`src/rtl/colparity_ctrl.sv`:
```
// ---------------------------------------------------------------------------
// colparity_ctrl
//
// Sequencing FSM for the slice-serial column-parity (theta) datapath.
// The state is held as SLICES slice words of 25 bits each. This block holds
// no data bits. It steps the slice memory through four phases:
//   LOAD    : write matrixIn into slices 0..SLICES-1
//   PRIME   : read the last slice so that slice 0 sees its z-1 neighbour
//   COMPUTE : read-modify-write every slice with the theta result
//   OUTPUT  : present every slice to the matrixOut register
//
// Ports
//   clk        rising-edge clock
//   rst        asynchronous active-high reset
//   start      request a new state (sampled only in IDLE)
//   ready      high in IDLE
//   putInput   high during the SLICES LOAD cycles
//   outReady   high during the SLICES OUTPUT cycles
//   memAddr    slice memory address (async read, sync write)
//   memWe      slice memory write enable
//   memSrcSel  write data source: 0 = matrixIn, 1 = theta result
//   prevLd     load previous-slice parity register from current read slice
//   outLd      load matrixOut register from memory read data
//   done       one-cycle pulse on the last OUTPUT cycle
//
// Build option
//   COLPARITY_CTRL_STREAM_EN : when defined, start on the last OUTPUT cycle
//   goes straight to LOAD, skipping IDLE, so states run back to back.
//
// All outputs are registered. They are decoded from the next state and the
// next count, so each output is the Moore function of the current state and
// count, with no combinational path to the pins.
// ---------------------------------------------------------------------------
module colparity_ctrl #(
    parameter int SLICES = 64,
    parameter int ADDR_W = 6
) (
    input  logic              clk,
    input  logic              rst,
    input  logic              start,
    output logic              ready,
    output logic              putInput,
    output logic              outReady,
    output logic [ADDR_W-1:0] memAddr,
    output logic              memWe,
    output logic              memSrcSel,
    output logic              prevLd,
    output logic              outLd,
    output logic              done
);

    typedef enum logic [2:0] {
        S_IDLE    = 3'd0,
        S_LOAD    = 3'd1,
        S_PRIME   = 3'd2,
        S_COMPUTE = 3'd3,
        S_OUTPUT  = 3'd4
    } state_t;

    localparam logic [ADDR_W-1:0] CNT_ZERO = {ADDR_W{1'b0}};
    localparam logic [ADDR_W-1:0] CNT_ONE  = ADDR_W'(1);
    localparam logic [ADDR_W-1:0] CNT_LAST = ADDR_W'(SLICES - 1);

    state_t            state_r;
    state_t            state_nxt_s;
    logic [ADDR_W-1:0] cnt_r;
    logic [ADDR_W-1:0] cnt_nxt_s;
    logic              last_s;

    logic              ready_nxt_s;
    logic              put_input_nxt_s;
    logic              out_ready_nxt_s;
    logic [ADDR_W-1:0] mem_addr_nxt_s;
    logic              mem_we_nxt_s;
    logic              mem_src_sel_nxt_s;
    logic              prev_ld_nxt_s;
    logic              out_ld_nxt_s;
    logic              done_nxt_s;

    assign last_s = (cnt_r == CNT_LAST);

    // State and slice counter registers.
    always_ff @(posedge clk or posedge rst) begin
        if (rst) begin
            state_r <= S_IDLE;
            cnt_r   <= CNT_ZERO;
        end else begin
            state_r <= state_nxt_s;
            cnt_r   <= cnt_nxt_s;
        end
    end

    // Next-state and next-count logic.
    always_comb begin
        state_nxt_s = state_r;
        cnt_nxt_s   = cnt_r;
        case (state_r)
            S_IDLE: begin
                if (start) begin
                    state_nxt_s = S_LOAD;
                    cnt_nxt_s   = CNT_ZERO;
                end else begin
                    state_nxt_s = S_IDLE;
                    cnt_nxt_s   = CNT_ZERO;
                end
            end
            S_LOAD: begin
                if (last_s) begin
                    state_nxt_s = S_PRIME;
                    cnt_nxt_s   = CNT_ZERO;
                end else begin
                    cnt_nxt_s   = cnt_r + CNT_ONE;
                end
            end
            S_PRIME: begin
                // Single cycle: the wrap-around parity is now captured.
                state_nxt_s = S_COMPUTE;
                cnt_nxt_s   = CNT_ZERO;
            end
            S_COMPUTE: begin
                if (last_s) begin
                    state_nxt_s = S_OUTPUT;
                    cnt_nxt_s   = CNT_ZERO;
                end else begin
                    cnt_nxt_s   = cnt_r + CNT_ONE;
                end
            end
            S_OUTPUT: begin
                if (last_s) begin
                    cnt_nxt_s = CNT_ZERO;
`ifdef COLPARITY_CTRL_STREAM_EN
                    if (start) begin
                        state_nxt_s = S_LOAD;
                    end else begin
                        state_nxt_s = S_IDLE;
                    end
`else
                    state_nxt_s = S_IDLE;
`endif
                end else begin
                    cnt_nxt_s = cnt_r + CNT_ONE;
                end
            end
            default: begin
                state_nxt_s = S_IDLE;
                cnt_nxt_s   = CNT_ZERO;
            end
        endcase
    end

    // Decode the outputs for the state and count about to be entered.
    always_comb begin
        ready_nxt_s       = 1'b0;
        put_input_nxt_s   = 1'b0;
        out_ready_nxt_s   = 1'b0;
        mem_addr_nxt_s    = cnt_nxt_s;
        mem_we_nxt_s      = 1'b0;
        mem_src_sel_nxt_s = 1'b0;
        prev_ld_nxt_s     = 1'b0;
        out_ld_nxt_s      = 1'b0;
        done_nxt_s        = 1'b0;
        case (state_nxt_s)
            S_IDLE: begin
                ready_nxt_s = 1'b1;
            end
            S_LOAD: begin
                put_input_nxt_s = 1'b1;
                mem_we_nxt_s    = 1'b1;
            end
            S_PRIME: begin
                // Read the last slice so slice 0 gets its z-1 neighbour.
                mem_addr_nxt_s = CNT_LAST;
                prev_ld_nxt_s  = 1'b1;
            end
            S_COMPUTE: begin
                // Read old slice, write theta result at the same address;
                // parity for the next slice comes from the pre-write data.
                mem_we_nxt_s      = 1'b1;
                mem_src_sel_nxt_s = 1'b1;
                prev_ld_nxt_s     = 1'b1;
            end
            S_OUTPUT: begin
                out_ready_nxt_s = 1'b1;
                out_ld_nxt_s    = 1'b1;
                done_nxt_s      = (cnt_nxt_s == CNT_LAST);
            end
            default: begin
                mem_addr_nxt_s = CNT_ZERO;
            end
        endcase
    end

    // Output registers; reset leaves the block presenting the IDLE outputs.
    always_ff @(posedge clk or posedge rst) begin
        if (rst) begin
            ready     <= 1'b1;
            putInput  <= 1'b0;
            outReady  <= 1'b0;
            memAddr   <= CNT_ZERO;
            memWe     <= 1'b0;
            memSrcSel <= 1'b0;
            prevLd    <= 1'b0;
            outLd     <= 1'b0;
            done      <= 1'b0;
        end else begin
            ready     <= ready_nxt_s;
            putInput  <= put_input_nxt_s;
            outReady  <= out_ready_nxt_s;
            memAddr   <= mem_addr_nxt_s;
            memWe     <= mem_we_nxt_s;
            memSrcSel <= mem_src_sel_nxt_s;
            prevLd    <= prev_ld_nxt_s;
            outLd     <= out_ld_nxt_s;
            done      <= done_nxt_s;
        end
    end

endmodule

```
`config.mk`:
```
export PLATFORM = asap7
export DESIGN_NAME = colparity_ctrl
export DESIGN_NICKNAME = d
export VERILOG_FILES = /design/src/rtl/colparity_ctrl.sv
export SDC_FILE = /design/constraint.sdc
export NUM_CORES = 1
export LEC_CHECK = 0
export BUFFER_PORTS_ARGS = -buffer_cell BUFx2_ASAP7_75t_R
export CORE_ASPECT_RATIO = 0.8
export CORE_MARGIN = 1
export CORE_UTILIZATION = 34
export CORNER = BC
export CTS_CLUSTER_SIZE = 10
export DETAILED_ROUTE_END_ITERATION = 10
export GPL_ROUTABILITY_DRIVEN = 0
export HOLD_SLACK_MARGIN = 2.0
export PLACE_DENSITY = 0.64
export REMOVE_ABC_BUFFERS = 1
export SETUP_SLACK_MARGIN = 20.0
export SLEW_MARGIN = 0
export SYNTH_ARGS = -nofsm -noshare
export SYNTH_HDL_FRONTEND = slang
export SYNTH_SLANG_ARGS = --single-unit
```
`constraint.sdc`:
```
# times in ps, capacitances in fF
create_clock -name clk -period 380 [get_ports clk]
set_input_delay 57 -clock clk [delete_from_list [all_inputs] [get_ports clk]]
set_output_delay 57 -clock clk [all_outputs]
set_load 10 [all_outputs]
```
# Word-level counts from Yosys, hierarchy flattened
# Index checks and enable logic that the tools add are counted.
# Widths: inputs -> output; s select.
dict set report totals {
  elab_cells 42
  reg_bits 22
  inputBits 3
}
dict set report op_classes {
  addsub 1
  mux 15
  reduce_logical 6
  eq_ne 10
}
# operator count
set ops {}
lappend ops {{$pmux 3 s5} 1}
lappend ops {{$eq 3x2->1 const B} 4}
lappend ops {{$eq 6x6->1 const B} 2}
lappend ops {{$mux 6} 2}
lappend ops {{$pmux 6 s2} 1}
lappend ops {{$mux 3} 3}
lappend ops {{$mux 1} 8}
lappend ops {{$add 6x1->6 const B} 1}
lappend ops {{$eq 3x1->1 const B} 2}
lappend ops {{$eq 3x3->1 const B} 2}
lappend ops {{$logic_not 3->1} 2}
lappend ops {{$reduce_or 2->1} 2}
lappend ops {{$reduce_or 4->1} 1}
lappend ops {{$reduce_or 3->1} 1}

# Longest topological paths before layout
# Gate-level depths: netlist of run 1.
dict set report logic_depth {
  ltp_word 6
  ltp_mapped 5
  depth_no_buf 4
}

# Worst setup path before layout of run 1
# No wires, ideal clock.
dict set report synth_path {
  kind {reg-to-reg}
  start {reg cnt_r[0]}
  end {reg done}
  setup_slack_ps 194.4
  t_required_ps 365.0
  arrival_time_ps 170.6
  setup_ps 15.0
  stages_incl_launch_ff 6
  path_cell_list {DFFASRHQNx1 -> OR5x1 -> BUFx6f -> NOR3x1 -> AO32x2 -> AND5x2}
}
dict set report synth_between {
  elab_chain_cells 5
}
# item line
set synth_lines {}
lappend synth_lines {{start: declaration} 66} ;# logic [ADDR_W-1:0] cnt_r;
lappend synth_lines {{start signal: assignment} 89} ;# cnt_r <= cnt_nxt_s;
lappend synth_lines {{$add 6x1->6 or $eq 6x6->1 (tied branches)} n/a}
lappend synth_lines {{$mux 6, or another cell as far along} {108, 121, 129}}
lappend synth_lines {{$mux 6 or $pmux 3 s5 (tied branches)} n/a}
lappend synth_lines {{$eq 6x6->1 or $eq 3x3->1 (tied branches)} {185, 162}}
lappend synth_lines {{$mux 1 *} 162} ;# case (state_nxt_s)
lappend synth_lines {{net done_nxt_s} 78} ;# logic done_nxt_s;
lappend synth_lines {{end signal: assignment} 214} ;# done <= done_nxt_s;
lappend synth_lines {{end: declaration} 49} ;# output logic done
# Mark *: on every way through the listed nets, which the timed path passes. The rest lies on a longest branch.

# Final worst setup path of run 1
# Ends and elaborated chain as after synthesis.

==> results of run 1 <==
==> metal layers <==
| metal | part of all wire [%] | routed length [um] | up-vias | GRT usage, % |
|---|---|---|---|---|
| M7 | 0 | 0 | - | 0 |
| M1 | - | - | 310 | - |
| M4 | 11 | 21 | 11 | 2.243 |
| M6 | 0 | 0 | 0 | 0 |
| M5 | 3.1 | 6 | 0 | 1.341 |
| M2 | 37 | 73 | 419 | 8.206 |
| M3 | 48 | 94 | 34 | 7.224 |
==> flip-flops by register name, summed over array words and instances (netlist names) <==
signal,cells
cnt_r,6
done,1
memAddr,6
memSrcSel,1
outLd,1
prevLd,1
putInput,1
ready,1
state_r,1
==> cell usage in the layout (no fill, tap or decap), drive strengths merged <==
master      n
AND2        5
XOR2        2
TIEHI      19
AND3        7
BUF        20
OA21        2
OAI21       2
XNOR2       1
NOR2        2
AOI21       1
INV        15
AO21        3
NOR3        1
AO32        4
DFFASRHQN  19
NAND2       4
OR5         1
AO31        1
AND5        1
OR3         3
OR2         2
==> through the flow <==
| stage | instances | setup WS (ps) | utilization (%) |
|---|---|---|---|
| 2_1_floorplan | 95 | 190.9 | - |
| 3_3_place_gp | 151 | 186.0 | 42.27 |
| 3_5_place_dp | 151 | 183.5 | 42.27 |
| 4_1_cts | 155 | 179.9 | 43.48 |
| 5_1_grt | 155 | 175.2 | 43.48 |
| 6_report | 155 | 178.2 | 43.48 |
==> cell families after synthesis <==
kind of cell | share of synthesized area (%)
flops | 54.95
simple gates | 20.91
xor+xnor | 3.671
compound gates | 11.68
buf+inv | 8.454
other cells | 0.3337
==> path summary, 6_finish.rpt <==
check	endpoint	slack [ps]	cells past startpoint
max in group asynchronous	ready	289	2
worst min-delay path	ready	42	3
worst max-delay path	done	178	4
worst max register to register	done	178	4
min in group asynchronous	memAddr[5]	46	2
worst min register to register	putInput	53	1
==> power groups by stage <==
stage	sequential, mW	clock (mW)	combinational (mW)
after global placement	0.155	0	0.218
after CTS	0.154	0.0526	0.219
after global routing	0.156	0.0541	0.226
final	0.154	0.0517	0.218
after floorplan	0.153	0	0.185
after detailed placement	0.156	0	0.218
==> worst max-delay path, stage by stage, from the launching register on <==
cell	delay [ps]
DFFASRHQNx1	64
OR5x1	54
NOR3x1	17
AO32x2	24
AND5x2	28
==> layout make-up <==
cell class / instances / area (um2)
sequential: 19 / 7.203
timing repair buffer: 16 / 1.166
fill: 195 / 21.10
tie: 19 / 0.8311
multi-input combinational: 42 / 4.753
clock buffer: 4 / 0.4520
tap: 40 / 1.166
inverter: 15 / 0.6561
==> impl_metrics.json, run 1 <==
{
  "switching_power_mw": 0.1845,
  "cts_htree_levels": 1,
  "track_usage_pct": 3.840,
  "holdCritPathClass": "primary input to flip-flop",
  "grt_pass1_vias": 723,
  "status": "complete, no violations",
  "worstPathRequired_ps": 401,
  "swShare_pct": 43.60,
  "fin_worst_skew_ps": 2.540,
  "drtAntennaViolNets": 0,
  "async_flop_share_pct": 100.0,
  "synth_ff_type": "DFFASRHQNx1",
  "ios": 17,
  "postCtsSetupBuffers": 0,
  "clk_pin_slew_ps": 23,
  "ys_seq_area_share_pct": 54.95,
  "fp.dieW_um": 8.941,
  "chipHeight_um": 7.553,
  "fin_tns_setup_ps": 0,
  "power.leakage_nw": 7.511,
  "insertion_delay_ps": 34,
  "syn_to_final_growth_pct": 23.81,
  "drt_iter0_markers": 28,
  "cts_resized": 0,
  "yosysWarnings": 1,
  "core_area_um2": 37.32,
  "synth_area_um2": 13.11,
  "p_per_area_mw_per_mm2": 26080,
  "vias": 774,
  "synth.area.top_cells": "DFFASRHQNx1 55%, INVx1 5.0%, AND3x1 4.7%",
  "end_kind": "flip-flop",
  "dr.pass1.iters": 2,
  "grt_max_degree": 20,
  "path_class": "flip-flop to flip-flop",
  "drv_cap": 0,
  "total_power_mw": 0.4232,
  "overflow": 0,
  "drv_slew": 0,
  "synth_top_area_share_pct": 54.95,
  "p_int_mw": 0.2387,
  "peakVddDrop_mv": 4.163,
  "clkPwrFrac_pct": 12.2,
  "startpoint": "cnt_r[0]",
  "worstMarginPinSlew_ps": 116.6,
  "min_period_ps": 201.8,
  "ctsRootBufferMaster": "BUFx2",
  "final_nets": 119,
  "rsz0062_at_grt": "false",
  "wirelength_um": 195,
  "drc_errors": 0,
  "viasPerCell": 4.994,
  "fin_area_um2": 16.23,
  "synth_cell_types": 26,
  "cts_tree": "built",
  "min_from": "start",
  "dieArea_um2": 67.53,
  "drive_gt1_share_pct": 31.30,
  "syn_area_per_cell_um2": 0.1598,
  "postSynthCellCount": 82,
  "timing.hold.ws_ps": 41.91,
  "synth.most_common_cell": "DFFASRHQNx1",
  "diodes": 0,
  "start_util_pct": 35.12,
  "io_buffers": 16,
  "synth_top_cell_by_area": "DFFASRHQNx1",
  "comb_power_share_pct": 51.4,
  "hpwl_um": 155.3,
  "seqPwrFrac_pct": 36.3,
  "cts_buffers": 3,
  "grt_pass1_wl_um": 326,
  "wl_per_cell_um": 1.258,
  "critPathLaunchType": "flip-flop",
  "setup_viol": 0,
  "arrival_ps": 223,
  "worstPathMaxFanout": 7,
  "slew_headroom_pct": 63.58,
  "clock-sinks": 19,
  "yosys-top-cells-count": "19 x DFFASRHQNx1, 15 x INVx1, 7 x AND3x1",
  "ys_ff_latch": 19,
  "min_period_over_period_pct": 53.09,
  "dpl-instance-area_um2": 15.78,
  "hold_violations": 0,
  "rows": 20,
  "cts.path.max_buffers": 2,
  "r2r-start": "cnt_r[0]",
  "fmaxAchievable_mhz": 4957,
  "cts_hold_buf": 0
}
Note: power is estimated with default switching activity, not from simulation.
==> run 2: changes to the inputs <==
- ABC_AREA: default -> 1
- PLACE_DENSITY: 0.64 -> 0.66
- clock period: 380 -> 163 ps (I/O delays scaled with it)
==> impl_metrics.json, run 2 <==
{
  "p_int_mw": 0.6213,
  "ys_seq_area_share_pct": 50.82,
  "fmaxAchievable_mhz": 6068,
  "grt_pass1_wl_um": 409,
  "start_util_pct": 34.80,
  "peakVddDrop_mv": 12.61,
  "chipHeight_um": 7.774,
  "reg2reg_slack_ps": -2,
  "core_area_um2": 40.72,
  "status": "finished with violations",
  "cts_tree": "built",
  "async_flop_share_pct": 100.0,
  "drtAntennaViolNets": 0,
  "startpoint": "cnt_r[3]",
  "worstPathMaxFanout": 8,
  "clkPwrFrac_pct": 10.4,
  "viasPerCell": 4.643,
  "synth_ff_type": "DFFASRHQNx1",
  "path_class": "flip-flop to flip-flop",
  "fin_worst_skew_ps": 2.676,
  "synth.area.top_cells": "DFFASRHQNx1 51%, OAI21x1 9.1%, INVx1 8.0%",
  "slew_headroom_pct": 80.71,
  "path_cells": "NOR2x1 > NAND2x2 > INVx4 > NAND2x2 > OAI21x1 > INVx5 > NOR2x2 > AND2x4",
  "comb_power_share_pct": 62.9,
  "yosysWarnings": 1,
  "drv_slew": 0,
  "diodes": 0,
  "synth_top_area_share_pct": 50.82,
  "fillCellCount": 193,
  "dieArea_um2": 71.66,
  "clock-sinks": 19,
  "min_period_over_period_pct": 101.1,
  "syn_to_final_growth_pct": 50.82,
  "holdCritPathClass": "primary input to async pin",
  "track_usage_pct": 4.492,
  "rsz0062_at_grt": "true",
  "worstMarginPinSlew_ps": 61.73,
  "seqPwrFrac_pct": 26.7,
  "setup.worst_path.end": "ready",
  "rows": 21,
  "drive_gt1_share_pct": 44.85,
  "reg.largest.list": "cnt_r: 6 flops, memAddr: 6 flops",
  "wirelength_um": 252,
  "fin_tns_setup_ps": -4.462,
  "layout_commonest_cell": "BUFx3",
  "drt_iter0_markers": 3,
  "swShare_pct": 46.46,
  "total_power_mw": 1.160,
  "grt_max_degree": 12,
  "synth_area_um2": 14.17,
  "hpwl_um": 189.9,
  "regToRegEndpoint": "ready",
  "worstPathRequired_ps": 185,
  "cts.path.max_buffers": 2,
  "switching_power_mw": 0.5391,
  "wl_per_cell_um": 1.217,
  "final_cell_mix": "27 x BUFx3, 21 x INVx1, 19 x DFFASRHQNx1, 19 x TIEHIx1, 16 x BUFx2",
  "synth_cell_types": 22,
  "max_stage_delay_ps": 48,
  "cts_buffers": 3,
  "grt_pass1_vias": 895,
  "critical-path-slowest-cell": "DFFASRHQNx1",
  "violations": "setup timing",
  "drc_errors": 0,
  "ctsRootBufferMaster": "BUFx2",
  "overflow": 0,
  "p_per_area_mw_per_mm2": 54290,
  "vias": 961,
  "drv_cap": 0,
  "synth_top_cell_by_area": "DFFASRHQNx1",
  "clk_pin_slew_ps": 24,
  "synth.most_common_cell": "INVx1",
  "r2r-start": "cnt_r[3]",
  "setup_ws_ps": -1.804,
  "cpMostUsedCell": "NAND2x2",
  "cts_htree_levels": 1,
  "final_nets": 169,
  "syn_area_per_cell_um2": 0.1446,
  "timing.hold.ws_ps": 11.48,
  "hold_violations": 0,
  "critPathLaunchType": "flip-flop",
  "ios": 17,
  "postSynthCellCount": 98,
  "min_period_ps": 164.8,
  "ys_ff_latch": 19,
  "setup_viol": 6,
  "fp.dieW_um": 9.218,
  "insertion_delay_ps": 34,
  "yosys-top-cells-count": "26 x INVx1, 19 x DFFASRHQNx1, 11 x NOR2x1, 11 x OAI21x1",
  "end_kind": "flip-flop",
  "arrival_ps": 186,
  "r2r_cells": 8,
  "dr.pass1.iters": 2,
  "io_buffers": 16,
  "power.leakage_nw": 12.33
}
==> run 2: kinds of logic (layout without fill, tap and decap cells) <==
kind of cell	count (synthesis)	in the layout	synth area share [%]
buf+inv	31	80	11.32
other cells	1	19	0.3086
compound gates	16	16	12.86
flops	19	19	50.82
simple gates	31	31	24.69
==> run 2: per-layer routing <==
metal / GRT usage (%) / vias up / wire [um]
M4: 2.134 / 10 / 18
M2: 10.11 / 508 / 105
M6: 0 / 0 / 0
M5: 0.6211 / 0 / 4
M1: - / 400 / -
M3: 8.966 / 43 / 123
M7: 0 / - / 0
==> run 2: area by class of cell <==
| type | instances | area (um2) | area share, % |
|---|---|---|---|
| Inverter | 29 | 1.487 | 6.958 |
| Timing Repair Buffer | 47 | 4.564 | 21.35 |
| Tie cell | 19 | 0.8311 | 3.888 |
| Sequential cell | 19 | 7.203 | 33.70 |
| Multi-Input combinational cell | 47 | 5.613 | 26.26 |
| Clock buffer | 4 | 0.4520 | 2.115 |
| Tap cell | 42 | 1.225 | 5.730 |
==> run 2: per-stage QoR <==
stage,cells,area [um2],worst slack [ps],utilization [%]
after detailed placement,188,18.59,-5.521,45.65
after global placement,188,18.59,-3.018,45.65
after global routing,207,21.37,-6.607,52.49
after floorplan,114,14.74,-20.32,-
final,207,21.37,-1.804,52.49
after CTS,201,20.65,-1.195,50.70
==> run 2: how the worst min path moves through the flow <==
stage / start / endpoint / slack (ps) / depth (start not counted)
finish: rst / done / 11 / 3
global route: rst / memAddr[4] / 12 / 3
CTS: rst / state_r[0] / 11 / 3
detailed placement: rst / memAddr[4] / 38 / 2
global placement: rst / memAddr[5] / 38 / 2
floorplan: rst / cnt_r[0] / 36 / 1
==> run 2: worst max-delay path: cells and delay by family (launching register included) <==
family | cells | cell delay (ps)
buffers and inverters | 2 | 21
DFF | 1 | 48
and+or+nand+nor | 5 | 63
AOI/OAI and AO/OA | 1 | 18
==> run 2: what timing repair did <==
action / in CTS / in global routing
hold buffers: 1 / 0
endpoints found under the hold margin: 8 / 0
pin swaps: 18 / 10
setup buffers: 8 / 6
gates cloned: 0 / 0
setup endpoints to repair: 21 / 22
resized for setup: 21 / 7
==> run 2: power by group through the flow <==
stage                     Clock [mW]  Sequential, mW  Combinational (mW)
after detailed placement           0           0.316               0.617
final                          0.121           0.309               0.730
after CTS                      0.124           0.308               0.673
after global routing           0.128           0.312               0.756
after global placement             0           0.315               0.612
after floorplan                    0           0.327               0.449
==> run 3: changes to the inputs <==
- CORE_ASPECT_RATIO: 0.8 -> 1.2
- CTS_CLUSTER_SIZE: 10 -> 8
- REMOVE_ABC_BUFFERS: 1 -> default
==> impl_metrics.json, run 3 (synthesis gave the netlist of run 2 again) <==
{
  "status": "finished with violations",
  "violations": "setup timing",
  "end_kind": "flip-flop",
  "arrival_ps": 186,
  "wl_per_cell_um": 1.138,
  "min_period_ps": 163.5,
  "holdCritPathClass": "primary input to async pin",
  "drv_cap": 0,
  "chipHeight_um": 9.072,
  "drv_slew": 0,
  "drt_iter0_markers": 15,
  "max_stage_delay_ps": 48,
  "critical-path-slowest-cell": "DFFASRHQNx1",
  "ctsRootBufferMaster": "BUFx2",
  "p_per_area_mw_per_mm2": 53820,
  "core_area_um2": 39.37,
  "place_inst": 193,
  "cts_tree": "built",
  "final_cell_mix": "23 x BUFx3, 22 x INVx1, 19 x DFFASRHQNx1, 19 x TIEHIx1, 16 x BUFx2",
  "insertion_delay_ps": 34,
  "clk_pin_slew_ps": 26,
  "drive_gt1_share_pct": 42.50,
  "cts_buffers": 3,
  "start_util_pct": 36.00,
  "fin_worst_skew_ps": 2.841,
  "cpMostUsedCell": "NAND2x2",
  "dr.pass1.iters": 3,
  "overflow": 0,
  "timing.hold.ws_ps": 8.370,
  "path_class": "flip-flop to flip-flop",
  "fin_tns_setup_ps": -0.5122,
  "slew_headroom_pct": 83.16,
  "worstPathRequired_ps": 186,
  "hold_violations": 0,
  "ios": 17,
  "layout_commonest_cell": "BUFx3",
  "io_buffers": 16,
  "fp.dieW_um": 7.893,
  "cts.path.max_buffers": 2,
  "dieArea_um2": 71.61,
  "min_period_over_period_pct": 100.3,
  "grt_pass1_wl_um": 420,
  "wirelength_um": 239,
  "vias": 958,
  "setup_viol": 1,
  "grt_pass1_vias": 989,
  "setup_ws_ps": -0.5122,
  "critPathBufInv": 2,
  "total_power_mw": 1.119,
  "drc_errors": 0,
  "clock-sinks": 19,
  "final_nets": 164,
  "fmaxAchievable_mhz": 6116,
  "rows": 25,
  "syn_to_final_growth_pct": 46.71,
  "power.leakage_nw": 11.27,
  "drtAntennaViolNets": 0,
  "diodes": 0,
  "viasPerCell": 4.562,
  "peakVddDrop_mv": 21.49,
  "reg.largest.list": "cnt_r: 6 flops, memAddr: 6 flops",
  "worstPathMaxFanout": 8,
  "critPathLaunchType": "flip-flop",
  "grt_max_degree": 13,
  "track_usage_pct": 4.764,
  "path_cells": "NOR2x1 > NAND2x2 > INVx4 > NAND2x2 > OAI21x1 > INVx5 > NOR2x2 > AND2x4",
  "worstMarginPinSlew_ps": 53.89,
  "rsz0062_at_grt": "true",
  "path_delay_family": "simple AND/OR/NAND/NOR gates",
  "final_cells": 210,
  "cts_htree_levels": 1,
  "hpwl_um": 189.1
}
==> run 3: cell count changes in the layout (fill, tap and decap cells not counted) <==
| cell | previous run | this run |
|---|---|---|
| INVx4 | 2 | 3 |
| INVx3 | 0 | 1 |
| BUFx12 | 1 | 0 |
| BUFx3 | 27 | 23 |
| BUFx12f | 2 | 1 |
| AND2x4 | 2 | 1 |
| INVx2 | 5 | 3 |
| AND2x2 | 1 | 2 |
| INVx1 | 21 | 22 |
==> run 3: layout make-up <==
type                       count  area (um2)
sequential                    19       7.203
tie                           19      0.8311
clock buffer                   3      0.2187
inverter                      29       1.487
tap                           50       1.458
fill                         185       18.57
timing repair buffer          42       3.951
multi-input combinational     47       5.555
clock inverter                 1     0.08748
==> run 3: worst paths after layout <==
path	cells after the start	startpoint	slack, ps	to
max	8	cnt_r[3]	-0.5	ready
min	3	rst	8	state_r[0]
max reg2reg	8	cnt_r[3]	-0.5	ready
min reg2reg	4	cnt_r[3]	65	memAddr[3]
max in group asynchronous	4	rst	109	cnt_r[4]
min in group clk	4	start	19	state_r[0]
==> run 3: stage by stage <==
step	area (um2)	setup WS, ps	utilization, %
2_1_floorplan	15.06	-12.09	-
3_3_place_gp	18.66	-2.800	47.41
3_5_place_dp	18.66	-5.526	47.41
4_1_cts	20.63	1.285	52.41
5_1_grt	20.79	-4.305	52.81
6_report	20.79	-0.5122	52.81
==> run 3: repair_timing <==
item,4_1_cts,5_1_grt
setup endpoints to repair,21,21
resized for setup,19,2
pin swaps,10,3
endpoints found under the hold margin,7,0
hold buffers,1,0
setup buffers,11,1
==> run 3: report_power, final <==
group	switching (mW)	internal [mW]	leakage [nW]	total [mW]
clock network	0.0593	0.0292	0.196	0.0885
registers	0.0412	0.269	2.19	0.310
logic	0.438	0.282	8.89	0.720
==> run 3: worst min-delay path, stage by stage <==
cell and delay [ps]:
BUFx2 10, BUFx2 12, INVx1 21
==> run 3: layer usage <==
metal / wire length, um / part of all wire, % / global-route usage (%) / vias up
M6: 0 / 0 / 0 / 0
M2: 77 / 32 / 8.526 / 523
M1: - / - / - / 390
M7: 0 / 0 / 0 / -
M4: 11 / 4.6 / 1.262 / 15
M5: 12 / 5.0 / 2.225 / 0
M3: 137 / 57 / 10.95 / 30
